<file path="config.mk">
export PLATFORM = ihp-sg13g2
export DESIGN_NAME = pe_south_link_arbiter
export DESIGN_NICKNAME = d
export VERILOG_FILES = /design/src/rtl/pe_south_link_arbiter.sv
export SDC_FILE = /design/constraint.sdc
export NUM_CORES = 1
export LEC_CHECK = 0
export BUFFER_PORTS_ARGS = -buffer_cell sg13g2_buf_1
export CAP_MARGIN = 20
export CORE_UTILIZATION = 41
export CTS_BUF_LIST = sg13g2_buf_4 sg13g2_buf_8
export CTS_CLUSTER_DIAMETER = 40
export DETAILED_ROUTE_END_ITERATION = 12
export PLACE_DENSITY = 0.8
export SYNTH_ARGS = -nofsm -noshare
export SYNTH_HDL_FRONTEND = slang
export SYNTH_SLANG_ARGS = --single-unit
export TNS_END_PERCENT = 10
</file>
<file path="constraint.sdc">
create_clock -name clk -period 1.1 [get_ports clk]
set_input_delay 0.11 -clock clk [delete_from_list [all_inputs] [get_ports clk]]
set_output_delay 0.11 -clock clk [all_outputs]
set_load 0.02 [all_outputs]
</file>
<file path="src/rtl/pe_south_link_arbiter.sv">
// Round-robin arbiter sharing one south-bound PE link among NUM_REQ page engines.
// Locks onto one requester per packet, forwards beats through a single output register.
module pe_south_link_arbiter #(
    parameter int DATA_WIDTH = 130,
    parameter int NUM_REQ    = 4,
    parameter int TIMEOUT    = 16
) (
    input  logic                          clk,
    input  logic                          reset,
    input  logic                          ap_start,
    input  logic [NUM_REQ-1:0]            in_valid,
    input  logic [NUM_REQ*DATA_WIDTH-1:0] in_data,
    input  logic [NUM_REQ-1:0]            in_last,
    output logic [NUM_REQ-1:0]            in_ready,
    output logic                          out_valid,
    output logic [DATA_WIDTH-1:0]         out_data,
    output logic                          out_last,
    input  logic                          out_ready,
    output logic [$clog2(NUM_REQ)-1:0]    grant_id,
    output logic                          busy,
    output logic                          timeout_err
);

    localparam int GW = $clog2(NUM_REQ);
    localparam int CW = $clog2(TIMEOUT + 1);

    // Handshake: a beat moves on in_valid[g] & in_ready[g]; out side moves on out_valid & out_ready.
    typedef enum logic {IDLE, GRANT} state_t;

    state_t                state;
    logic [CW-1:0]         idle_cnt;
    logic                  can_load;
    logic                  xfer;
    logic [DATA_WIDTH-1:0] sel_data;
    logic                  sel_last;
    logic                  found;
    logic [GW-1:0]         next_id;

    assign can_load = ap_start & (~out_valid | out_ready);

    always_comb begin
        in_ready = '0;
        sel_data = '0;
        sel_last = 1'b0;
        for (int i = 0; i < NUM_REQ; i++) begin
            if (grant_id == GW'(i)) begin
                in_ready[i] = (state == GRANT) & can_load;
                sel_data    = in_data[i*DATA_WIDTH +: DATA_WIDTH];
                sel_last    = in_last[i];
            end
        end
    end

    assign xfer = |(in_valid & in_ready);

    // Cyclic search starting just after the previous grantee.
    always_comb begin
        found   = 1'b0;
        next_id = grant_id;
        for (int k = 1; k <= NUM_REQ; k++) begin
            if (!found && in_valid[(int'(grant_id) + k) % NUM_REQ]) begin
                found   = 1'b1;
                next_id = GW'((int'(grant_id) + k) % NUM_REQ);
            end
        end
    end

    always_ff @(posedge clk or negedge reset) begin
        if (!reset) begin
            state       <= IDLE;
            idle_cnt    <= '0;
            grant_id    <= GW'(NUM_REQ - 1);
            busy        <= 1'b0;
            timeout_err <= 1'b0;
            out_valid   <= 1'b0;
            out_data    <= '0;
            out_last    <= 1'b0;
        end else begin
            timeout_err <= 1'b0;

            if (xfer) begin
                out_valid <= 1'b1;
                out_data  <= sel_data;
                out_last  <= sel_last;
            end else if (out_ready) begin
                out_valid <= 1'b0;
            end

            case (state)
                IDLE: begin
                    if (ap_start && found) begin
                        grant_id <= next_id;
                        state    <= GRANT;
                        busy     <= 1'b1;
                        idle_cnt <= '0;
                    end
                end
                GRANT: begin
                    if (xfer) begin
                        idle_cnt <= '0;
                        if (sel_last) begin
                            state <= IDLE;
                            busy  <= 1'b0;
                        end
                    end else if (ap_start) begin
                        // Revoke without inserting out_last; the partial packet stays open.
                        if (idle_cnt == CW'(TIMEOUT - 1)) begin
                            state       <= IDLE;
                            busy        <= 1'b0;
                            timeout_err <= 1'b1;
                            idle_cnt    <= '0;
                        end else begin
                            idle_cnt <= idle_cnt + 1'b1;
                        end
                    end
                end
            endcase
        end
    end

endmodule

</file>
# ---- Word level (Yosys, flattened, before mapping)
# Cells that the tools add are included.
dict set report totals {
  word_cells 108
  inputBits 532
  out_inout_bits 140
  reg_bits 142
}
dict set report op_classes {
  n_reduce_logical 18
  muxes 55
  eq_ne 8
  addsub 5
  n_bitwise 10
  n_lt_le_gt_ge 4
}
# cell count
set op_table {}
lappend op_table {{$mux W130} 4}
lappend op_table {{$mux W1} 36}
lappend op_table {{$mux W5} 4}
lappend op_table {{$lt A3 B4 Y1 const B} 4}
lappend op_table {{$pmux W5 S2} 1}
lappend op_table {{$bmux W1 S2} 4}
lappend op_table {{$mux W2} 4}
lappend op_table {{$reduce_or A2 Y1} 4}
lappend op_table {{$ne A3 B2 Y1 const B} 2}
lappend op_table {{$add A5 B1 Y5 const B} 1}
lappend op_table {{$eq A5 B4 Y1 const B} 1}
lappend op_table {{$add A2 B1 Y2 const B} 2}
lappend op_table {{$add A2 B2 Y2 const B} 2}
lappend op_table {{$and A1 B1 Y1 const A} 4}
lappend op_table {{$and A4 B4 Y4} 1}
lappend op_table {{$eq A2 B2 Y1 const B} 2}
lappend op_table {{$logic_and A1 B1 Y1} 4}
lappend op_table {{$pmux W1 S2} 2}
lappend op_table {{$reduce_and A4 Y1} 1}
lappend op_table {{$reduce_bool A4 Y1} 1}
lappend op_table {{$reduce_or A4 Y1} 1}
lappend op_table {{$logic_not A1 Y1} 3}
lappend op_table {{$ne A3 B1 Y1 const B} 1}
lappend op_table {{$reduce_and A3 Y1} 1}
lappend op_table {{8 further kinds} 10}

# ---- Depth between registers and ports, before layout
# Gate-level depths: netlist of the first run.
dict set report logic_depth {
  word_depth 19
  ltp_mapped 9
}

# ---- Least setup slack after synthesis of the first run
# OpenSTA, ideal clock, no wires.
dict set report synth_timing {
  path_type {register to register}
  from {reg grant_id[1]}
  to {reg out_data[100]}
  setup_slack_ps 33
  arrival_ps 945
  t_required_ps 978
  stages_incl_launch_ff 6
  path_buffers 3
  cell_sequence {dfrbpq_1 > buf_8 > buf_2 > buf_2 > mux4_1 > mux2_1}
}
dict set report synth_between {
  elab_chain_len 5
}
# item line
set synth_lines {}
lappend synth_lines {{start, declared} 19} ;# output logic [$clog2(NUM_REQ)-1:0] grant_id,
lappend synth_lines {{start signal, assigned} 72} ;# grant_id <= GW'(NUM_REQ - 1);
lappend synth_lines {{start signal, assigned} 92} ;# grant_id <= next_id;
lappend synth_lines {{$logic_not A2 Y1} 46} ;# if (grant_id == GW'(i)) begin
lappend synth_lines {{$mux W130 (4 in series)} 46}
lappend synth_lines {{end signal, assigned} 83} ;# out_data <= sel_data;
lappend synth_lines {{end, declared} 16} ;# output logic [DATA_WIDTH-1:0] out_data,
# Parallel ways exist; a longest one is shown, timed or not.
# A chain may end at the register's enable or synchronous reset.

# ---- Worst setup path in the final report of the first run
dict set report layout_timing {
  from {reg grant_id[1]}
  to {reg out_data[12]}
}
# Same word-level chain as after synthesis.

==> reports/results.tsv, run 1 <==
stage	metric	value	unit
clock_network	clock-pin slew on the worst setup and hold paths	0.03	ns
yosys	mux contribution to synthesized area	0.467	
global_routing	first-pass GRT wire length	80400	µm
sta	final critical-path share of the clock period	1.09	
worst_setup_path	CP Class	reg -> reg	
sta	PnR worst setup slack	-0.103	ns
floorplanning	die height	232	µm
sta	max-fanout violation count	1	
drt	Total Wirelength	57300	µm
yosys	flops & latches, synth	142	
run	max cap viols	0	
yosys	post-synthesis compound-gate area fraction	0.0127	
yosys	Yosys top cell area share	0.438	
finish	ant diodes	0	
yosys	Yosys cell types	26	
clock_network	total CTS buffers	49	
yosys	simple-gate share of the synthesized area	0.0269	
yosys	register area share after synthesis	0.438	
worst_setup_path	CP startpoint kind	flip-flop	
clock_network	clock root buffer	buf_8	
worst_setup_path	Worst setup EP type	flip-flop	
clock_network	CTS tree	built	
worst_setup_path	Top delay family on crit path	multiplexers	
drt	Final ANT Viol Nets	0	
clock_network	worst-case clock buffer depth	3	
floorplanning	Initial Util	0.420	
sta	RSZ-0062 raised after global routing	yes	
clock_network	Clock Latency Late Sink	0.30	ns
worst_setup_path	Slowest-stage cell, CP	mux4_1	
worst_setup_path	worst path arrival time	1.38	ns
clock_network	H-tree depth	5	
worst_setup_path	Req. time, crit path	1.28	ns
drt	via density per instance	6.19	
floorplanning	DIE AREA	53800	µm²
placement	Final HPWL DP	49200	µm
yosys	Ys Warns	1	
worst_setup_path	Max FO, Critical Path	8	
finish	most common cell after layout, fill and taps aside	buf_1	
power_and_ir_drop	Psw	9490	µW
placement	PortBufs	671	
power_and_ir_drop	Seq pwr share	0.345	
sta	TNS Setup	-7.74	ns
sta	slew of the pin with the lowest slew margin	0.251	ns
min_path	Worst Hold Class	in -> async	
outcome	status	finished with violations	
yosys	Mapped Area	15900	µm²
worst_setup_path	Crit path largest cell delay	0.25	ns
yosys	syn nets	1069	
worst_setup_path	RR Endpoint	out_data[12]	
yosys	mean post-synth cell area	29.6	µm²
worst_setup_path	Bufs and invs on worst path	4	
worst_setup_path	Register-to-Register Path Depth	7	
yosys	largest family of logic cells by synthesized area	multiplexers	
finish	Area growth, synth to finish	53.0	%
yosys	Synth area leaders	dfrbpq_1, mux4_1, mux2_1	
sta	min Tclk post-route	1.20	ns
floorplanning	core area	37800	µm²
worst_setup_path	Worst R2R Setup Slack	-0.10	ns
yosys	Mapped Cells	537	
power_and_ir_drop	Switching Share	0.283	
floorplanning	num rows	51	
power_and_ir_drop	logic gate share of total power	0.506	
finish	fin nets	1905	
floorplanning	n_taps	0	
worst_setup_path	crit path cell chain	mux4_1 > nand3_1 > buf_4 > buf_16 > buf_1 > buf_8 > mux2_1	
sta	clk_skew	0.00582	ns
finish	share of cells above drive strength 1	0.129	
sta	Max Slew Vio Count	0	
drt	DR WL/cell	41.4	µm
sta	Setup-failing EPs final	134	
drt	vias	8568	
floorplanning	Die Span X	232	µm
power_and_ir_drop	Internal	24000	µW
drt	drt pass-1 iters	4	
finish	most frequent cells in the layout	buf_1, dfrbpq_1, mux4_1, mux2_1, buf_8	
floorplanning	io pins	672	
global_routing	initial antenna violation count	0	
finish	post-layout util	0.642	
global_routing	largest net degree at the start of global routing	17	
power_and_ir_drop	pwr dens	1380	nW/µm²
global_routing	vias in the first global route	9203	
yosys	largest area contributor in the netlist	dfrbpq_1	
sta	Final Hold Fails	0	
drt	Initial DRC Count	598	
outcome	failing checks	fanout limit, setup timing	
drt	DRC Markers	0	
sta	fmax	0.832	GHz
global_routing	GRT Residual Overflow	0	
power_and_ir_drop	P_leak	1.08	µW
placement	routability congestion estimate from global placement	0.665	
yosys	post-synthesis xor/xnor area fraction	0.000914	
worst_setup_path	Critical R2R Launch	grant_id[1]	
power_and_ir_drop	Clk network pwr share	0.149	
sta	Slew headroom	0.900	
global_routing	Tot GR Track Use	0.135	
power_and_ir_drop	peak supply drop	15100	µV
clock_network	Sink Count	142	
==> kinds of logic after synthesis <==
logic type                Yosys count
muxes                             264
DFF                               142
buffers and inverters              60
and+or+nand+nor                    49
AOI/OAI and AO/OA                  21
xor gates and xnor gates            1
==> worst max-delay path by stage <==
stage,from,end,slack (ns),cells after the start
2_1_floorplan,grant_id[1],out_data[100],0.03,5
3_5_place_dp,grant_id[1],out_data[74],-0.06,6
6_report,grant_id[1],out_data[12],-0.10,7
3_3_place_gp,grant_id[1],out_data[49],-0.04,5
5_1_grt,grant_id[1],out_data[10],-0.14,6
4_1_cts,grant_id[1],out_data[74],-0.04,7
==> per-stage QoR <==
stage	power (µW)	setup slack, ns	hold WS [ns]	instance area [µm²]	cells
after floorplan	21900	0.0326	0.207	15900	537
after global placement	26800	-0.0374	0.300	22100	1305
after detailed placement	27100	-0.0581	0.301	22100	1305
after CTS	33200	-0.0446	0.124	24100	1382
after global routing	34700	-0.136	0.120	24300	1385
final	33500	-0.103	0.138	24300	1385
==> repair_timing <==
| item | in CTS | in global routing |
|---|---|---|
| pin swaps | 6 | 5 |
| hold endpoints to repair | 0 | 0 |
| setup buffers | 15 | 3 |
| endpoints found under the setup margin | 133 | 148 |
| gates resized for setup | 63 | 21 |
| hold buffers | 0 | 0 |
==> registers in the layout, summed over array words and instances, names as in the netlist <==
name	count
busy	1
timeout_err	1
out_last	1
idle_cnt	5
out_data	130
out_valid	1
state	1
grant_id	2
==> cell usage after synthesis (all sizes together) <==
master	count
nand4	2
xnor2	1
or4	1
nand2b	7
nor3	6
nor4	4
nor2b	5
dfrbpq	142
a221oi	1
nand3	3
a21o	1
a21oi	8
inv	5
mux4	132
nor2	10
mux2	132
buf	55
a22oi	1
nand2	10
and2	1
o21ai	10
==> power by group through the flow <==
stage                     clock network [µW]  registers (µW)  logic (µW)
after global placement                     0           11500       15200
after floorplan                            0           12700        9160
after detailed placement                   0           11600       15600
after global routing                    5280           11800       17700
final                                   4990           11500       17000
after CTS                               5010           11600       16600
==> worst register-to-register path, stage by stage, from the launching register on <==
cell      delay (ns)
dfrbpq_2        0.21
mux4_1          0.25
nand3_1         0.06
buf_4           0.13
buf_16          0.09
buf_1           0.09
buf_8           0.09
mux2_1          0.16
==> metal layers <==
metal | vias to the layer above | wire length (µm) | global-route usage
Metal5 | - | 203 | 0.00128
Metal4 | 14 | 2340 | 0.00551
Metal3 | 310 | 24600 | 0.209
Metal2 | 4119 | 30200 | 0.341
Metal1 | 4125 | - | -
==> final cells by class <==
class                      count  area [µm²]
timing repair buffer         840        7930
fill                        1700       13500
clock inverter                14        76.2
clock buffer                  49        1160
inverter                       5        34.5
sequential                   142        6960
multi-input combinational    335        8150
Note: power is estimated with default switching activity, not from simulation.
==> run 2, diff against run 1 <==
- MAX_ROUTING_LAYER: default -> Metal4
==> reports/results.tsv, run 2 (same netlist as run 1, synthesis figures left out) <==
stage	metric	value	unit	change
clock_network	Sink Count	142		unchanged
global_routing	gr busiest metal	Metal2		
power_and_ir_drop	P_leak	1.09	µW	+0.63%
placement	post-placement setup slack	-0.345	ns	-0.287 ns
worst_setup_path	cell mode on critical path	buf_8		
finish	FF+latch area	6960	µm²	unchanged
global_routing	initial antenna violation count	0		unchanged
finish	share of cells above drive strength 1	0.142		+0.0127
placement	Placed Area	22000	µm²	-0.25%
run	max cap viols	0		unchanged
worst_setup_path	crit path cell chain	mux4_1 > nand3_1 > buf_4 > buf_16 > buf_8 > buf_8 > mux2_1		
worst_setup_path	Req. time, crit path	1.28	ns	about the same
worst_setup_path	Crit path largest cell delay	0.24	ns	about the same
worst_setup_path	Register-to-Register Path Depth	7		unchanged
worst_setup_path	Top delay family on crit path	multiplexers		
worst_setup_path	Worst setup EP type	flip-flop		
finish	Most flops, register	out_data		
finish	fin nets	1908		+0.16%
floorplanning	Die Span X	232	µm	unchanged
global_routing	vias in the first global route	9221		+0.20%
worst_setup_path	worst path arrival time	1.33	ns	-0.05 ns
clock_network	clock root buffer	buf_8		
worst_setup_path	CP Class	reg -> reg		
power_and_ir_drop	Psw	9450	µW	-0.40%
clock_network	worst-case clock buffer depth	3		unchanged
min_path	Worst Hold Class	in -> reg		
sta	clk_skew	0.00580	ns	-0.0000191 ns
sta	slew of the pin with the lowest slew margin	0.333	ns	+0.0822 ns
clock_network	total CTS buffers	49		unchanged
finish	area occupied by multi-input gates	8140	µm²	-0.16%
finish	Final Cell Area	24500	µm²	+0.78%
placement	routability congestion estimate from global placement	0.850		+28%
sta	fmax	0.869	GHz	+4.5%
worst_setup_path	crit path from	grant_id[1]		
floorplanning	die height	232	µm	unchanged
drt	DRC Markers	0		unchanged
floorplanning	num rows	51		unchanged
power_and_ir_drop	peak supply drop	20600	µV	+36%
global_routing	GRT Metal4 Usage	0.00340		-0.00211
finish	ant diodes	0		unchanged
outcome	failing checks	fanout limit, setup timing		
global_routing	GRT Residual Overflow	0		unchanged
power_and_ir_drop	Internal	24100	µW	+0.52%
floorplanning	Initial Util	0.420		unchanged
worst_setup_path	CP Depth	7		unchanged
sta	final critical-path share of the clock period	1.05		-0.0471
floorplanning	core area	37800	µm²	unchanged
clock_network	cts hold-fix bufs	0		unchanged
clock_network	H-tree depth	5		unchanged
sta	Slew headroom	0.867		-0.0328
sta	Max Slew Vio Count	0		unchanged
sta	max-fanout violation count	1		unchanged
drt	vias	8506		-0.72%
power_and_ir_drop	Seq pwr share	0.344		about the same
drt	via density per instance	6.13		-0.94%
power_and_ir_drop	logic gate share of total power	0.507		about the same
power_and_ir_drop	Tot Pwr	33600	µW	+0.26%
global_routing	Metal3 GRT Util	0.211		+0.00252
power_and_ir_drop	Clk network pwr share	0.148		about the same
global_routing	largest net degree at the start of global routing	17		unchanged
sta	min Tclk post-route	1.15	ns	-0.0518 ns
finish	most common cell after layout, fill and taps aside	buf_1		
drt	drt pass-1 iters	4		unchanged
sta	Final Hold Fails	0		unchanged
floorplanning	DIE AREA	53800	µm²	unchanged
clock_network	Clock Latency Late Sink	0.30	ns	about the same
worst_setup_path	Worst R2R Setup Slack	-0.05	ns	+0.05 ns
finish	most frequent cells in the layout	buf_1, dfrbpq_1, mux4_1, mux2_1, buf_8		
global_routing	first-pass GRT wire length	78400	µm	-2.4%
global_routing	GR Util Metal2	0.325		-0.0163
worst_setup_path	RR Endpoint	out_data[52]		
floorplanning	io pins	672		unchanged
drt	Initial DRC Count	635		+6.2%
sta	RSZ-0062 raised after global routing	yes		
placement	PortBufs	671		unchanged
worst_setup_path	Bufs and invs on worst path	4		unchanged
worst_setup_path	Critical R2R Launch	grant_id[1]		
worst_setup_path	Slowest-stage cell, CP	mux4_1		
drt	Final ANT Viol Nets	0		unchanged
outcome	status	finished with violations		
drt	Total Wirelength	56300	µm	-1.8%
placement	Final HPWL DP	48700	µm	-1.1%
power_and_ir_drop	Switching Share	0.282		-0.00186
sta	Setup-failing EPs final	117		-13%
worst_setup_path	Max FO, Critical Path	7		-1
sta	hold_ws	0.135	ns	-0.00305 ns
sta	PnR worst setup slack	-0.0508	ns	+0.0518 ns
floorplanning	n_taps	0		unchanged
clock_network	CTS tree	built		
global_routing	Tot GR Track Use	0.182		+0.0471
worst_setup_path	Setup crit end	out_data[52]		
clock_network	clock-pin slew on the worst setup and hold paths	0.03	ns	about the same
power_and_ir_drop	pwr dens	1370	nW/µm²	-0.51%
worst_setup_path	CP startpoint kind	flip-flop		
finish	Fillers	1627		-4.3%
finish	max FFs per register	130		unchanged
drt	DR WL/cell	40.6	µm	-2.0%
finish	top flop regs	out_data x130, idle_cnt x5, grant_id x2		
finish	Area growth, synth to finish	54.2	%	
==> run 2: cell count changes in the layout (fill, tap and decap cells not counted), moves of 2 or more <==
cell,delta
buf_1,-17
buf_8,+15
buf_4,+7
buf_16,-3
nor2_1,-2
nor2_2,+2
==> run 2: area by class of cell <==
cell class              instances  share of cell area
inverters                       5             0.00126
clock inverters                14             0.00311
repair buffers                843               0.332
multi-input cells             335               0.332
flip-flops and latches        142               0.284
clock buffers                  49              0.0472
==> run 2: through the flow <==
step                      instances  TNS (ns)   util
after global routing           1388     -7.32  0.647
final                          1388     -2.81  0.647
after floorplan                 537         0      -
after CTS                      1382     -1.75  0.629
after global placement         1305     -2.86  0.582
after detailed placement       1307     -9.71  0.582
==> run 2: worst min path at each step <==
stage                            start           end  slack (ns)  cells past startpoint
after floorplan                  reset          busy        0.21                      0
after global placement     idle_cnt[3]   idle_cnt[3]        0.30                      2
final                        out_ready     out_valid        0.14                      4
after global routing      in_data[218]  out_data[88]        0.11                      3
after CTS                    out_ready     out_valid        0.10                      4
after detailed placement   idle_cnt[3]   idle_cnt[3]        0.31                      2
==> run 2: what timing repair did <==
action,4_1_cts,5_1_grt
hold endpoints to repair,0,0
resized for setup,58,53
setup buffers,12,6
setup endpoints to repair,132,144
pin swaps,7,8
==> run 2: metal layers <==
metal,share of wire,vias to the layer above,wire length (µm)
Metal5,0,-,0
Metal3,0.44,270,24900
Metal4,0.036,0,2000
Metal1,-,4116,-
Metal2,0.52,4120,29400
==> run 2: tightest hold or removal path, stage by stage <==
cell and delay, ns:
buf_1 0.05, nand2b_1 0.08, buf_1 0.11, nand2_1 0.05
==> run 2: power groups by stage <==
| stage | clock network [µW] | registers (µW) | logic [µW] |
|---|---|---|---|
| final | 4980 | 11600 | 17000 |
| after global placement | 0 | 11500 | 15100 |
| after CTS | 5000 | 11600 | 16100 |
| after floorplan | 0 | 12700 | 9160 |
| after detailed placement | 0 | 11600 | 15300 |
| after global routing | 5260 | 11800 | 17800 |
==> run 3, diff against run 2 <==
- ABC_AREA: default -> 1
- CORE_UTILIZATION: 41 -> 39
- PLACE_DENSITY: 0.8 -> 0.79
==> reports/results.tsv, run 3 <==
stage	metric	value	unit	change
sta	Final Hold Fails	0		unchanged
global_routing	GRT Residual Overflow	0		unchanged
finish	most common cell after layout, fill and taps aside	buf_1		
worst_setup_path	CP Depth	11		+4
sta	fmax	0.796	GHz	-8.4%
sta	Setup-failing EPs final	143		+22%
drt	DR WL/cell	35.3	µm	-13%
power_and_ir_drop	P_leak	0.945	µW	-13%
drt	Initial DRC Count	1225		+93%
worst_setup_path	Req. time, crit path	1.27	ns	about the same
sta	TNS Setup	-11.02	ns	-8.21 ns
clock_network	worst-case clock buffer depth	3		unchanged
worst_setup_path	CP Class	reg -> reg		
clock_network	clock-pin slew on the worst setup and hold paths	0.03	ns	about the same
placement	Final HPWL DP	50200	µm	+3.1%
drt	DRC Markers	0		unchanged
yosys	largest family of logic cells by synthesized area	compound AO/OA/AOI/OAI gates		
finish	most frequent cells in the layout	buf_1, a22oi_1, dfrbpq_1, a21o_1, buf_8		
yosys	mean post-synth cell area	16.6	µm²	-44%
finish	Final Cell Area	25000	µm²	+1.9%
drt	Total Wirelength	64100	µm	+14%
clock_network	total CTS buffers	49		unchanged
floorplanning	Initial Util	0.395		-0.0243
power_and_ir_drop	pwr dens	1340	nW/µm²	-2.5%
yosys	register area share after synthesis	0.488		+0.0497
finish	share of cells above drive strength 1	0.198		+0.0563
finish	Layout Cells excl Fill	1816		+31%
yosys	largest area contributor in the netlist	dfrbpq_1		
global_routing	Tot GR Track Use	0.207		+0.0243
sta	PnR worst setup slack	-0.157	ns	-0.106 ns
yosys	Mapped Area	14300	µm²	-10%
global_routing	first-pass GRT wire length	87200	µm	+11%
sta	Slew headroom	0.895		+0.0277
global_routing	initial antenna violation count	0		unchanged
worst_setup_path	crit path cell chain	nand2_2 > nor2_2 > nand3_1 > nand2_2 > nor2_2 > buf_8 > buf_16 > buf_16 > buf_16 > a21oi_2 > a21o_1		
placement	routability congestion estimate from global placement	0.815		-4.0%
finish	top flop regs	out_data x130, idle_cnt x5, grant_id x2		
finish	fin nets	2336		+22%
sta	clk_skew	0.00635	ns	+0.000541 ns
clock_network	Sink Count	142		unchanged
finish	Area growth, synth to finish	74.7	%	
floorplanning	Die Span X	226	µm	-2.4%
yosys	Yosys cell types	24		-7.7%
floorplanning	DIE AREA	51200	µm²	-4.7%
worst_setup_path	worst path arrival time	1.43	ns	+0.10 ns
clock_network	H-tree depth	5		unchanged
worst_setup_path	Slowest-stage cell, CP	dfrbpq_2		
yosys	post-synthesis xor/xnor area fraction	0.00102		+0.000104
floorplanning	die height	226	µm	-2.4%
global_routing	largest net degree at the start of global routing	17		unchanged
placement	post-placement setup slack	-0.562	ns	-0.217 ns
outcome	status	finished with violations		
sta	Max Slew Vio Count	0		unchanged
drt	vias	11900		+40%
finish	ant diodes	0		unchanged
yosys	post-synthesis compound-gate area fraction	0.407		+0.394
yosys	top cells by count, synth	a22oi_1, a21oi_1, dfrbpq_1		
yosys	syn nets	1392		+30%
yosys	Ys Warns	1		unchanged
floorplanning	num rows	50		-2.0%
clock_network	clock root buffer	buf_8		
finish	Most flops, register	out_data		
worst_setup_path	Worst setup EP type	flip-flop		
power_and_ir_drop	Tot Pwr	33300	µW	-0.73%
min_path	Worst Hold Class	in -> reg		
drt	Final ANT Viol Nets	0		unchanged
placement	PortBufs	671		unchanged
yosys	simple-gate share of the synthesized area	0.0459		+0.0190
yosys	Top FF cell, synth	dfrbpq_1		
drt	drt pass-1 iters	5		+1
floorplanning	io pins	672		unchanged
sta	final critical-path share of the clock period	1.14		+0.0965
global_routing	vias in the first global route	11600		+26%
worst_setup_path	Bufs and invs on worst path	4		unchanged
run	max cap viols	0		unchanged
placement	placed insts	1726		+32%
placement	Placed Area	21600	µm²	-2.1%
worst_setup_path	Register-to-Register Path Depth	11		+4
clock_network	Clock Latency Late Sink	0.30	ns	about the same
floorplanning	core area	36100	µm²	-4.6%
sta	max-fanout violation count	1		unchanged
worst_setup_path	Max FO, Critical Path	7		unchanged
sta	min Tclk post-route	1.26	ns	+0.106 ns
worst_setup_path	CP startpoint kind	flip-flop		
yosys	flops & latches, synth	142		unchanged
worst_setup_path	cell mode on critical path	buf_16		
drt	via density per instance	6.58		+7.3%
yosys	Yosys top cell area share	0.488		+0.0497
yosys	Mapped Cells	860		+60%
finish	max FFs per register	130		unchanged
clock_network	CTS tree	built		
floorplanning	n_taps	0		unchanged
outcome	failing checks	fanout limit, setup timing		
worst_setup_path	Crit path largest cell delay	0.19	ns	-0.05 ns
min_path	hold path cells	4		unchanged
yosys	mux contribution to synthesized area	0		-0.467
power_and_ir_drop	peak supply drop	20000	µV	-2.8%
yosys	Synth area leaders	dfrbpq_1, a22oi_1, a21o_1		
sta	RSZ-0062 raised after global routing	yes		
worst_setup_path	Top delay family on crit path	simple AND/OR/NAND/NOR gates		
yosys	most common cell in the netlist	a22oi_1		
sta	slew of the pin with the lowest slew margin	0.264	ns	-0.0694 ns
worst_setup_path	Worst R2R Setup Slack	-0.16	ns	-0.11 ns
-- run 3: changes by cell type after synthesis, moves of 7 or more --
cell / before / now
buf_1: 11 / 54
buf_2: 19 / 30
buf_4: 15 / 2
a21o_1: 1 / 130
mux4_1: 132 / 0
nand2_1: 9 / 33
a22oi_1: 1 / 260
a21oi_1: 8 / 144
o21ai_1: 10 / 3
mux2_1: 132 / 0
-- run 3: tightest hold or removal path, delay by kind of cell --
| family | cells | cell delay (ns) |
|---|---|---|
| buffers and inverters | 1 | 0.05 |
| AO/OA/AOI/OAI | 3 | 0.21 |
-- run 3: path summary, 6_finish.rpt --
check	startpoint	end
worst max-delay path	state	out_data[104]
worst min-delay path	in_data[289]	out_data[29]
worst max register to register	state	out_data[104]
worst min register to register	idle_cnt[1]	idle_cnt[1]
max in group asynchronous	reset	out_data[118]
min in group asynchronous	reset	out_data[93]
-- run 3: cell families (layout without fill, tap and decap cells) --
| logic type | count (synthesis) | count (layout) |
|---|---|---|
| AO/OA/AOI/OAI | 537 | 537 |
| flip-flops | 142 | 142 |
| buffers and inverters | 103 | 1059 |
| AND/OR/NAND/NOR | 77 | 77 |
| XOR/XNOR | 1 | 1 |
-- run 3: area by class of cell --
type,count,area [µm²]
Clock buffer,49,1160
Clock inverter,14,76.2
Fill cell,1598,11200
Inverter,15,109
Multi-Input combinational cell,615,7040
Sequential cell,142,6960
Timing Repair Buffer,981,9610
-- run 3: per-layer routing --
layer   track usage  wire length, µm  vias to the layer above
Metal1            -                -                     5373
Metal2        0.357            29600                     5705
Metal3        0.241            29100                      868
Metal4       0.0125             5380                        0
Metal5            -                0                        -
-- run 3: where the power goes --
| part | internal (µW) | switching, µW | total, µW |
|---|---|---|---|
| combinational | 8340 | 8950 | 17300 |
| clock | 3290 | 1770 | 5060 |
| sequential | 10200 | 793 | 11000 |
| total | 21800 | 11500 | 33300 |
-- run 3: metrics by stage --
stage          hold slack (ns)  utilization
3_5_place_dp             0.275        0.598
5_1_grt                 0.0749        0.691
3_3_place_gp             0.271        0.597
6_report                 0.100        0.691
4_1_cts                 0.0761        0.677
2_1_floorplan            0.207            -
-- run 3: what timing repair did --
item	4_1_cts	5_1_grt
resized for setup	170	88
hold buffers	0	0
endpoints found under the setup margin	144	146
setup buffers	32	4
pin swaps	30	17
